### config.mk
export PLATFORM = ihp-sg13g2
export DESIGN_NAME = vram_write_arbiter
export DESIGN_NICKNAME = d
export VERILOG_FILES = /design/src/rtl/vram_write_arbiter.sv
export SDC_FILE = /design/constraint.sdc
export NUM_CORES = 1
export LEC_CHECK = 0
export BUFFER_PORTS_ARGS = -buffer_cell sg13g2_buf_2
export CAP_MARGIN = 20
export CORE_MARGIN = 22
export CORE_UTILIZATION = 45
export DETAILED_ROUTE_END_ITERATION = 8
export PLACE_DENSITY = 0.69
export SLEW_MARGIN = 15
export SYNTH_ARGS = -nofsm -noshare
export SYNTH_HDL_FRONTEND = slang
export SYNTH_SLANG_ARGS = --single-unit
### constraint.sdc
create_clock -name clk -period 2 [get_ports clk]
set_clock_uncertainty 0.05 [all_clocks]
set_input_delay 0.1 -clock clk [delete_from_list [all_inputs] [get_ports clk]]
set_output_delay 0.1 -clock clk [all_outputs]
set_load 0.01 [all_outputs]
### src/rtl/vram_write_arbiter.sv
// VRAM write-port owner: arbitrates CPU single writes against a rectangle fill
// engine, strictly alternating when both want the port on the same edge.
module vram_write_arbiter #(
  parameter int STRIDE = 480,
  parameter int AW     = 16,
  parameter int DW     = 16
) (
  input  logic          clk,
  input  logic          rst_n,
  input  logic          cpu_req,
  input  logic [AW-1:0] cpu_addr,
  input  logic [DW-1:0] cpu_data,
  output logic          cpu_ack,
  input  logic          fill_start,
  input  logic [9:0]    fill_x,
  input  logic [9:0]    fill_y,
  input  logic [9:0]    fill_w,
  input  logic [9:0]    fill_h,
  input  logic [DW-1:0] fill_color,
  output logic          fill_busy,
  output logic          fill_done,
  output logic [AW-1:0] vram_write_addr,
  output logic [DW-1:0] vram_write_data,
  output logic          vram_write_en
);

  typedef enum logic [1:0] {
    IDLE,
    FILL,
    DONE
  } state_t;

  localparam logic [AW-1:0] STRIDE_W = AW'(STRIDE);

  state_t        state;
  state_t        state_nx;
  logic [AW-1:0] row_base;
  logic [AW-1:0] row_base_nx;
  logic [AW-1:0] start_base;
  logic [9:0]    col;
  logic [9:0]    col_nx;
  logic [9:0]    row;
  logic [9:0]    row_nx;
  logic [9:0]    w_q;
  logic [9:0]    h_q;
  logic [DW-1:0] color;
  logic          load;
  logic          last_fill;
  logic          cpu_elig;
  logic          fill_elig;
  logic          gnt_cpu;
  logic          gnt_fill;

  // Single multiply, only used when a fill is latched.
  assign start_base = AW'(32'(fill_y) * 32'(STRIDE) + 32'(fill_x));

  // The registered ack masks the still-high request for one cycle.
  assign cpu_elig  = cpu_req & ~cpu_ack;
  assign fill_elig = (state == FILL);
  assign gnt_cpu   = cpu_elig & (~fill_elig | last_fill);
  assign gnt_fill  = fill_elig & (~cpu_elig | ~last_fill);

  always_ff @(posedge clk or negedge rst_n) begin
    if (!rst_n) begin
      state <= IDLE;
    end else begin
      state <= state_nx;
    end
  end

  always_comb begin
    state_nx    = state;
    col_nx      = col;
    row_nx      = row;
    row_base_nx = row_base;
    load        = 1'b0;
    unique case (state)
      IDLE: begin
        if (fill_start) begin
          load        = 1'b1;
          col_nx      = '0;
          row_nx      = '0;
          row_base_nx = start_base;
          if (fill_w == '0 || fill_h == '0) begin
            state_nx = DONE;
          end else begin
            state_nx = FILL;
          end
        end
      end
      FILL: begin
        if (gnt_fill) begin
          if (col == w_q - 10'd1) begin
            col_nx      = '0;
            row_nx      = row + 10'd1;
            row_base_nx = row_base + STRIDE_W;
            if (row == h_q - 10'd1) begin
              state_nx = DONE;
            end
          end else begin
            col_nx = col + 10'd1;
          end
        end
      end
      DONE: begin
        state_nx = IDLE;
      end
      default: begin
        state_nx = IDLE;
      end
    endcase
  end

  always_ff @(posedge clk or negedge rst_n) begin
    if (!rst_n) begin
      row_base <= '0;
      col      <= '0;
      row      <= '0;
      w_q      <= '0;
      h_q      <= '0;
      color    <= '0;
    end else begin
      row_base <= row_base_nx;
      col      <= col_nx;
      row      <= row_nx;
      if (load) begin
        w_q   <= fill_w;
        h_q   <= fill_h;
        color <= fill_color;
      end
    end
  end

  always_ff @(posedge clk or negedge rst_n) begin
    if (!rst_n) begin
      last_fill <= 1'b1;
    end else if (gnt_cpu) begin
      last_fill <= 1'b0;
    end else if (gnt_fill) begin
      last_fill <= 1'b1;
    end
  end

  always_ff @(posedge clk or negedge rst_n) begin
    if (!rst_n) begin
      vram_write_en   <= 1'b0;
      vram_write_addr <= '0;
      vram_write_data <= '0;
      cpu_ack         <= 1'b0;
    end else if (gnt_cpu) begin
      vram_write_en   <= 1'b1;
      vram_write_addr <= cpu_addr;
      vram_write_data <= cpu_data;
      cpu_ack         <= 1'b1;
    end else if (gnt_fill) begin
      vram_write_en   <= 1'b1;
      vram_write_addr <= row_base + AW'(col);
      vram_write_data <= color;
      cpu_ack         <= 1'b0;
    end else begin
      vram_write_en   <= 1'b0;
      cpu_ack         <= 1'b0;
    end
  end

  // Busy rises with the latch edge and falls together with the done pulse.
  always_ff @(posedge clk or negedge rst_n) begin
    if (!rst_n) begin
      fill_busy <= 1'b0;
      fill_done <= 1'b0;
    end else begin
      fill_busy <= (state_nx != IDLE) | (state == DONE);
      fill_done <= (state == DONE);
    end
  end

endmodule
==> impl_metrics.ini, run 1 <==
[setup_path]
reg2reg_slack_ns = 0.009
r2r-start = w_q[0]
r2r_cells = 11
crit_type = reg2reg
crit_arrival_ns = 2.11
cpPeakStageDelay_ns = 0.25
cp-start-kind = register
cp.buffers_inverters = 1
critical_path.cell_chain = or4_1 > buf_1 > nor3_2 > a21o_2 > nand4_1 > nor4_2 > a21o_2 > and4_2 > nand4_1 > xor2_1 > nor2_2
cp_top_family = simple AND/OR/NAND/NOR gates
cp-end-kind = register
worstPathMaxFanout = 4
r2r-end = row[8]
cp_slowest_cell = or4_1
cp_data_required_time_ns = 2.12

[floorplanning]
io_pins = 128
nWellTaps = 0
rows = 45
core_area_mm2 = 0.02931
start_util = 0.4578
die_x_um = 216.7
die_area_mm2 = 0.04695
die_h_um = 216.7

[drt]
vias_per_cell = 6.128
drt_iter0_markers = 330
drc = 0
dr_total_vias = 7072
wire_per_inst_um = 25.60
postRouteAntennaNets = 0
drtPass1Iterations = 5
wl_um = 29550

[min_path]
hold_path_class = in2reg
min-delay-start = fill_x[5]
worstHoldEndpoint = row_base[5]
whs_path_depth = 3

[grt]
grt_pass1_vias = 7159
grt_usage = 0.08410
antenna_found_initial = 0
grt_pass1_wl_um = 46990
grt_max_degree = 17
grt_overflow = 0

[timing]
hold_viol_final = 0
slew_headroom = 0.8600
finalWorstSetupSlack_ns = 0.008880
drv_fanout = 1
fin_crit_ns = 1.991
finalSetupViolations = 0
finalCritPeriodShare = 0.9956
final_max_slew_viol_count = 0
worst_pin_slew_ns = 0.3511
holdWs_ns = 0.03431
rsz0062_at_grt = yes
fmaxAchievable_ghz = 0.5022

[synthesis]
ys.flop_type = dfrbpq_1
syn-num-nets = 989
synthTopCellsByArea = dfrbpq_1 41%, mux2_1 6.6%, o21ai_1 6.4%, xnor2_1 4.9%, a21oi_1 4.6%
synth_seq_cells = 111
avgSynthCellArea_um2 = 14.96
ys_types = 36
yosysSeqAreaShare = 0.4053
yosysTopAreaCellShare = 0.4053
yosys.area.top_type = dfrbpq_1
syn_inst = 897
yosys_warnings = 1
syn_area_mm2 = 0.01342

[final_layout]
stdcell_count = 1154
finalNetCount = 1233
n_antenna_cell = 0
area_growth_pct = 24.55
drive_gt1_frac = 0.1516

[run_status]
status = finished, violations left
violations = fanout limit

[clocking]
cts.clk_slew.worst_paths_ns = 0.03
clock_latency_ns = 0.30
htreeDepth = 4
cts_buffer_depth = 2
cts_tree = done
clkSinkCount = 111
root_buffer = buf_8
numCtsBuffers = 17

[place]
place_inst = 1046
port_buffers = 127
dp_slack_ns = -0.005485
dp_hpwl_um = 21820
place_congestion = 0.5872

[power]
power_density_mw_per_mm2 = 547.3
ir_drop_uv = 12040
p_leak_nw = 904.7

[run]
max_cap_viol_count = 0
## through the flow
step	area [µm²]	TNS [ns]	power [mW]	utilization
final	16710	0	9.147	0.5702
after CTS	16650	0	9.123	0.5679
after floorplan	13430	-0.005308	6.273	-
after global placement	14600	0	7.038	0.4980
after detailed placement	14600	-0.005485	7.093	0.4980
after global routing	16710	-0.6002	9.635	0.5702
## what timing repair did
item                                    in CTS  in global routing
resized for setup                            0                 10
setup buffers                                0                  2
endpoints found under the setup margin       3                 21
endpoints found under the hold margin       73                  2
hold buffers                                73                  1
pin swaps                                    1                  7
gates cloned                                 0                  0
## worst register-to-register path: stages, from the launching register on
cell      delay [ns]
dfrbpq_2        0.18
or4_1           0.25
buf_1           0.10
nor3_2          0.11
a21o_2          0.10
nand4_1         0.14
nor4_2          0.24
a21o_2          0.18
and4_2          0.21
nand4_1         0.13
xor2_1          0.14
nor2_2          0.06
## synthesized netlist by cell type, drive strengths merged, types with 30 or more instances
master and instances:
mux2 49, dfrbpq 111, buf 81, a21oi 68, nor2b 30, xnor2 45, inv 44, a22oi 48
o21ai 94, nand2b 31, nand2 51, nor2 74
## state kept, by name, summed over array words and instances, names as in the netlist
signal	cells
fill_busy	1
w_q	10
vram_write_data	16
fill_done	1
col	10
vram_write_en	1
cpu_ack	1
vram_write_addr	16
row	10
state	2
row_base	16
h_q	10
color	16
last_fill	1
## cell type report
class / instances / area [µm²]
clock buffer: 31 / 851.0
sequential: 111 / 5441
multi-input combinational: 661 / 7016
clock inverter: 1 / 5.443
inverter: 44 / 241.3
timing repair buffer: 306 / 3159
fill: 1570 / 12600
## metal layers
| layer | GRT usage | up-vias | wire, µm |
|---|---|---|---|
| Metal5 | 0 | - | 20 |
| Metal4 | 0.004116 | 2 | 1056 |
| Metal3 | 0.1279 | 155 | 12590 |
| Metal2 | 0.2147 | 3232 | 15880 |
| Metal1 | - | 3683 | - |
## worst max-delay path by stage
stage / start / end / slack (ns) / cells after the start
global placement: w_q[1] / row[8] / 0.04 / 10
floorplan: w_q[1] / row[9] / -0.005 / 14
CTS: w_q[1] / row[8] / 0.01 / 10
global route: w_q[0] / row[8] / -0.11 / 10
finish: w_q[0] / row[8] / 0.009 / 11
detailed placement: w_q[1] / row[8] / -0.005 / 10
## kinds of logic after synthesis
logic type      Yosys count  synth area share
simple gates            297            0.1945
xor+xnor                 72           0.07789
compound gates          243            0.1819
flops                   111            0.4053
mux                      49           0.06626
buf+inv                 125           0.07424
## cell usage in the layout, fill, tap and decap left out, types with 4 or more instances in the layout
cell type and count:
nor4_1 11, inv_1 44, buf_16 16, buf_2 139, nor4_2 4, nor3_1 16
a21o_1 16, xor2_1 27, a21oi_1 68, a22oi_1 48, buf_1 105, nand3_1 17
xnor2_1 45, dfrbpq_1 109, dlygate4sd3_1 74, a221oi_1 15, or3_1 5, mux2_1 49
nand2b_1 31, o21ai_1 94, nor2_1 72, nand2_1 50, nor2b_1 27, nand4_1 8
or2_1 11, and2_1 29
## report_power, final
part	switching (mW)	internal [mW]
Sequential	0.452	4.11
Clock	0.629	1.28
Combinational	1.40	1.28
Power figures use the tool's default switching activity.
==> run 2, diff against run 1 <==
- GPL_TIMING_DRIVEN: not set -> 0
==> run 2 against run 1 <==
- the flow finishes with violations (fanout limit, setup timing)
- sequential power is 3% lower
- core utilization increased by 2.0 points
- total power is 2.1% higher
- cell count grew 4.0%
- first-iteration DRC count is 6.1% higher
- fmax is 1.6% lower
- flip-flop and latch count did not move
- clock power hardly changed
- largest power group unchanged
==> impl_metrics.ini, run 2 (synthesized netlist as in run 1, its figures left out) <==
[clocking]
cts.clk_slew.worst_paths_ns = 0.03
cts_buffer_depth = 2
clkSinkCount = 111
htreeDepth = 4
numCtsBuffers = 17
root_buffer = buf_8
cts_tree = done
clock_latency_ns = 0.30

[power]
internal_power_mw = 6.758
ir_drop_uv = 12860
p_leak_nw = 886.0
p_comb_frac = 0.318
swShare = 0.2761
power_density_mw_per_mm2 = 540.0
p_seq_frac = 0.474
switchingPower_mw = 2.578
clock_power_share = 0.208

[timing]
tns_ns = -0.03277
final_max_slew_viol_count = 0
hold_viol_final = 0
finalSetupViolations = 3
finalWorstSetupSlack_ns = -0.02249
fmaxAchievable_ghz = 0.4944
worst_pin_slew_ns = 0.3400
rsz0062_at_grt = yes
finalCritPeriodShare = 1.011
fin_crit_ns = 2.022
drv_fanout = 1
slew_headroom = 0.8644

[setup_path]
cpPeakStageDelay_ns = 0.22
critical_path.cell_chain = or4_1 > buf_8 > nor4_2 > mux2_1 > or2_1 > nor4_2 > buf_8 > a21o_2 > and4_1 > buf_8 > nand2_2 > buf_1 > xor2_1 > nor2_1
cp_top_family = simple AND/OR/NAND/NOR gates
crit_arrival_ns = 2.15
cp_data_required_time_ns = 2.13
r2r_cells = 14
crit_type = reg2reg
cp-start-kind = register
r2r-start = w_q[1]
cp.buffers_inverters = 4
r2r-end = row[6]
cp_slowest_cell = or4_1
crit_top_cell = buf_8
worstPathMaxFanout = 5
cp-startpoint = w_q[1]
cp-end-kind = register
reg2reg_slack_ns = -0.02

[final_layout]
postLayoutCoreUtil = 0.5898
n_antenna_cell = 0
fill_cells = 1511
final_cell_mix = 138 x buf_2, 137 x buf_1, 107 x dfrbpq_1
stdcell_count = 1200
drive_gt1_frac = 0.1608
finalNetCount = 1279
area_growth_pct = 28.84
layout_commonest_cell = buf_2

[grt]
metal3_usage = 0.1431
grt_max_degree = 17
grt_pass1_vias = 7423
grt_usage = 0.09261
metal4_usage = 0.002058
grt_pass1_wl_um = 50750
antenna_found_initial = 0
grt_overflow = 0
grt_use_metal2 = 0.2360
top_usage_layer = Metal2

[min_path]
worstHoldEndpoint = row_base[5]
min-delay-start = fill_x[5]
whs_path_depth = 3
hold_path_class = in2reg

[floorplanning]
io_pins = 128
start_util = 0.4578
core_area_mm2 = 0.02931
rows = 45
die_h_um = 216.7
nWellTaps = 0
die_x_um = 216.7
die_area_mm2 = 0.04695

[run_status]
status = finished, violations left
violations = fanout limit, setup timing

[run]
max_cap_viol_count = 0

[drt]
drtPass1Iterations = 5
drt_iter0_markers = 350
wire_per_inst_um = 27.35
wl_um = 32820
drc = 0
vias_per_cell = 6.287
postRouteAntennaNets = 0
dr_total_vias = 7544

[place]
port_buffers = 118
place_congestion = 0.5826
place_inst = 1076
dp_hpwl_um = 24000
## run 2: cell types whose count changed in the layout (fill, tap and decap cells not counted), sizes merged
cell / before / now
buf: 263 / 309
## run 2: metal layers
layer   wire (µm)  vias to the layer above
Metal1          -                     3769
Metal2      16750                     3539
Metal3      14510                      233
Metal4       1539                        3
Metal5         21                        -
## run 2: how the worst max path moves through the flow
stage                              end  slack (ns)  cells past startpoint
after floorplan                 row[9]      -0.005                     14
final                           row[6]       -0.02                     14
after detailed placement  row_base[10]       -0.50                     15
after global routing            row[6]       -0.16                     14
after CTS                       row[8]       -0.09                     14
after global placement          row[9]       -0.18                     14
## run 2: through the flow
step                power, mW  cell area [µm²]  hold WS, ns  worst slack, ns
floorplan               6.273            13430       0.1456        -0.005112
global placement        7.060            14500       0.2174          -0.1782
detailed placement      7.186            14950       0.2205          -0.5035
CTS                     9.276            17200      0.02017         -0.09243
global route            9.813            17290      0.04408          -0.1565
finish                  9.337            17290      0.02856         -0.02249
## run 2: power groups by stage
stage	Sequential [mW]	Clock (mW)	Combinational, mW
floorplan	4.43	0	1.85
global placement	4.42	0	2.64
detailed placement	4.44	0	2.75
CTS	4.40	1.96	2.91
global route	4.48	2.05	3.29
finish	4.42	1.94	2.97
## run 2: worst reg2reg max path, stage delays in order (launching register included)
cell      delay, ns
dfrbpq_2       0.18
or4_1          0.22
buf_8          0.09
nor4_2         0.10
mux2_1         0.19
or2_1          0.11
nor4_2         0.18
buf_8          0.12
a21o_2         0.11
and4_1         0.17
buf_8          0.09
nand2_2        0.06
buf_1          0.08
xor2_1         0.09
nor2_1         0.06
## run 2: cell type report
| class | instances | area [µm²] | area share |
|---|---|---|---|
| repair buffers | 273 | 2945 | 0.1703 |
| clock buffers | 31 | 851.0 | 0.04922 |
| flip-flops and latches | 111 | 5445 | 0.3149 |
| plain buffers | 79 | 763.9 | 0.04418 |
| clock inverters | 1 | 5.443 | 0.0003148 |
| inverters | 44 | 241.3 | 0.01396 |
| multi-input cells | 661 | 7038 | 0.4071 |
## run 2: timing repair
action | in CTS | in global routing
pin swaps | 7 | 9
endpoints found under the hold margin | 74 | 0
gates cloned | 0 | 0
setup buffers | 12 | 9
gates resized for setup | 20 | 9
setup endpoints to repair | 27 | 32
hold buffers | 74 | 0
==> run 3, diff against run 2 <==
- ABC_AREA: not set -> 1
- GPL_TIMING_DRIVEN: 0 -> not set
- PLACE_DENSITY: 0.69 -> 0.7
==> run 3 against run 2 <==
- the flow still finishes with violations (fanout limit, setup timing)
- worst setup slack better by 0.020 ns
- first-iteration DRC count is 1.1% lower
- via count fell by 18%
- die area shrank 8.6%
- area after synthesis down 11%
- sequential share of layout area is 3.7 points higher
- combinational power fell by 16%
- synthesized cell count decreased by 8.4%
==> impl_metrics.ini, run 3 <==
[run_status]
status = finished, violations left
violations = fanout limit, setup timing

[timing]
finalSetupViolations = 2
final_max_slew_viol_count = 0
worst_pin_slew_ns = 0.4433
fin_crit_ns = 2.002
slew_headroom = 0.8232
hold_viol_final = 0
rsz0062_at_grt = yes
finalWorstSetupSlack_ns = -0.002488
drv_fanout = 1
holdWs_ns = 0.01616
fmaxAchievable_ghz = 0.4994
finalCritPeriodShare = 1.001

[drt]
drtPass1Iterations = 4
vias_per_cell = 5.728
drc = 0
dr_wl_metal4_um = 728
wl_metal2_um = 14350
postRouteAntennaNets = 0
dr_total_vias = 6209
wire_per_inst_um = 24.33
wl_metal3_um = 11280
wl_um = 26370
drt_iter0_markers = 346
top_layer = Metal5

[grt]
grt_overflow = 0
grt_pass1_wl_um = 39560
grt_pass1_vias = 6155
antenna_found_initial = 0
grt_max_degree = 17
grt_usage = 0.07956

[floorplanning]
die_x_um = 207.1
die_area_mm2 = 0.04291
io_pins = 128
nWellTaps = 0
die_h_um = 207.1
start_util = 0.4636
core_area_mm2 = 0.02583
rows = 42

[min_path]
hold_path_class = in2reg

[place]
dp_hpwl_um = 19440
placed_area_mm2 = 0.01335
port_buffers = 127
place_congestion = 0.5292

[setup_path]
r2r-end = state[0]
crit_arrival_ns = 2.12
cp_data_required_time_ns = 2.12
crit_type = reg2reg
crit_end = state[0]
r2r_cells = 17
cp-startpoint = w_q[0]
worstPathMaxFanout = 3
cp-end-kind = register
r2r-start = w_q[0]
cp-start-kind = register
reg2reg_slack_ns = -0.002

[clocking]
root_buffer = buf_8
cts_tree = done
clock_latency_ns = 0.31
cts.clk_slew.worst_paths_ns = 0.03
numCtsBuffers = 17
cts_buffer_depth = 2
clkSinkCount = 111
htreeDepth = 4

[power]
power_density_mw_per_mm2 = 561.7
p_leak_nw = 757.0
ir_drop_uv = 10550
fin_total_pwr_mw = 8.684

[synthesis]
yosysTopAreaCellShare = 0.4541
yosysSeqAreaShare = 0.4541
ys.flop_type = dfrbpq_1
yosys_warnings = 1
syn_area_mm2 = 0.01198
synth_seq_cells = 111
yosys.cell_count.top_type = nand2_1
synthTopCellsByArea = dfrbpq_1 45%, nand2_1 8.7%, xnor2_1 6.3%, o21ai_1 4.6%, nor2_1 4.3%
syn_inst = 822
avgSynthCellArea_um2 = 14.57
synth_commonest_cells = 144 x nand2_1, 111 x dfrbpq_1, 94 x inv_1
ys_types = 31
yosys.area.top_type = dfrbpq_1
syn-num-nets = 914

[run]
max_cap_viol_count = 0

[final_layout]
n_antenna_cell = 0
fill_cells = 1362
layout_commonest_cell = nand2_1
area_growth_pct = 29.09
final_cell_mix = 139 x nand2_1, 136 x buf_2, 110 x dfrbpq_1
finalNetCount = 1177
drive_gt1_frac = 0.1744
final_area_mm2 = 0.01546
==> run 3: routing by layer <==
layer | vias up | GRT usage
Metal5 | - | 0
Metal4 | 2 | 0
Metal3 | 144 | 0.1242
Metal2 | 2768 | 0.2028
Metal1 | 3295 | -
==> run 3: logic make-up (layout without fill, tap and decap cells) <==
group | after synthesis | in the layout | share of synthesized area
and+or+nand+nor | 330 | 330 | 0.2254
xor gates and xnor gates | 79 | 79 | 0.09575
AOI/OAI and AO/OA | 153 | 153 | 0.1258
buffers and inverters | 126 | 388 | 0.06409
DFF | 111 | 111 | 0.4541
muxes | 23 | 23 | 0.03485
==> run 3: worst min-delay path by stage <==
stage,startpoint,end,slack [ns],cells after the start
final,cpu_addr[7],vram_write_addr[7],0.02,4
after global routing,cpu_addr[3],vram_write_addr[3],0.00009,4
after CTS,cpu_addr[5],vram_write_addr[5],0.002,4
after detailed placement,fill_color[12],color[12],0.22,3
after global placement,fill_color[6],color[6],0.21,3
after floorplan,rst_n,col[0],0.15,0
==> run 3: cell type report <==
class | count | area (µm²) | share of cell area
repair buffers | 274 | 2914 | 0.1885
multi-input cells | 585 | 5822 | 0.3766
clock buffers | 17 | 749.3 | 0.04847
inverters | 96 | 529.8 | 0.03427
clock inverters | 1 | 5.443 | 0.0003521
flip-flops and latches | 111 | 5440 | 0.3518
==> run 3: report_power, final <==
part / internal [mW] / switching, mW / total (mW)
registers: 4.04 / 0.339 / 4.38
clock network: 1.20 / 0.627 / 1.83
logic: 1.19 / 1.29 / 2.48
total: 6.43 / 2.25 / 8.68
==> run 3: metrics by stage <==
step                setup WS [ns]  utilization   TNS (ns)  instances
CTS                      -0.04752       0.5898   -0.08967       1073
global route              -0.2004       0.5985     -2.329       1084
finish                  -0.002488       0.5985  -0.004441       1084
detailed placement       -0.06236       0.5167    -0.1102        981
global placement          0.07534       0.5167          0        981
floorplan                  0.1072            -          0        822
==> run 3: repair_timing <==
item	4_1_cts	5_1_grt
gates resized for setup	5	22
setup endpoints to repair	8	33
hold endpoints to repair	63	4
hold buffers	63	4
gates cloned	0	0
setup buffers	11	7
pin swaps	9	11
==> run 3: critical path, cell delays in order (launching register included) <==
cell and delay (ns):
dfrbpq_1 0.18, nor3_2 0.12, nand2b_2 0.08, nor2_2 0.07, nand3_1 0.13, buf_1 0.11, xnor2_1 0.10, nor2_1 0.06
nor4_2 0.14, nor2b_2 0.15, buf_1 0.09, buf_1 0.06, buf_1 0.06, buf_1 0.06, buf_1 0.07, nand4_1 0.14
o21ai_1 0.13, o21ai_1 0.06
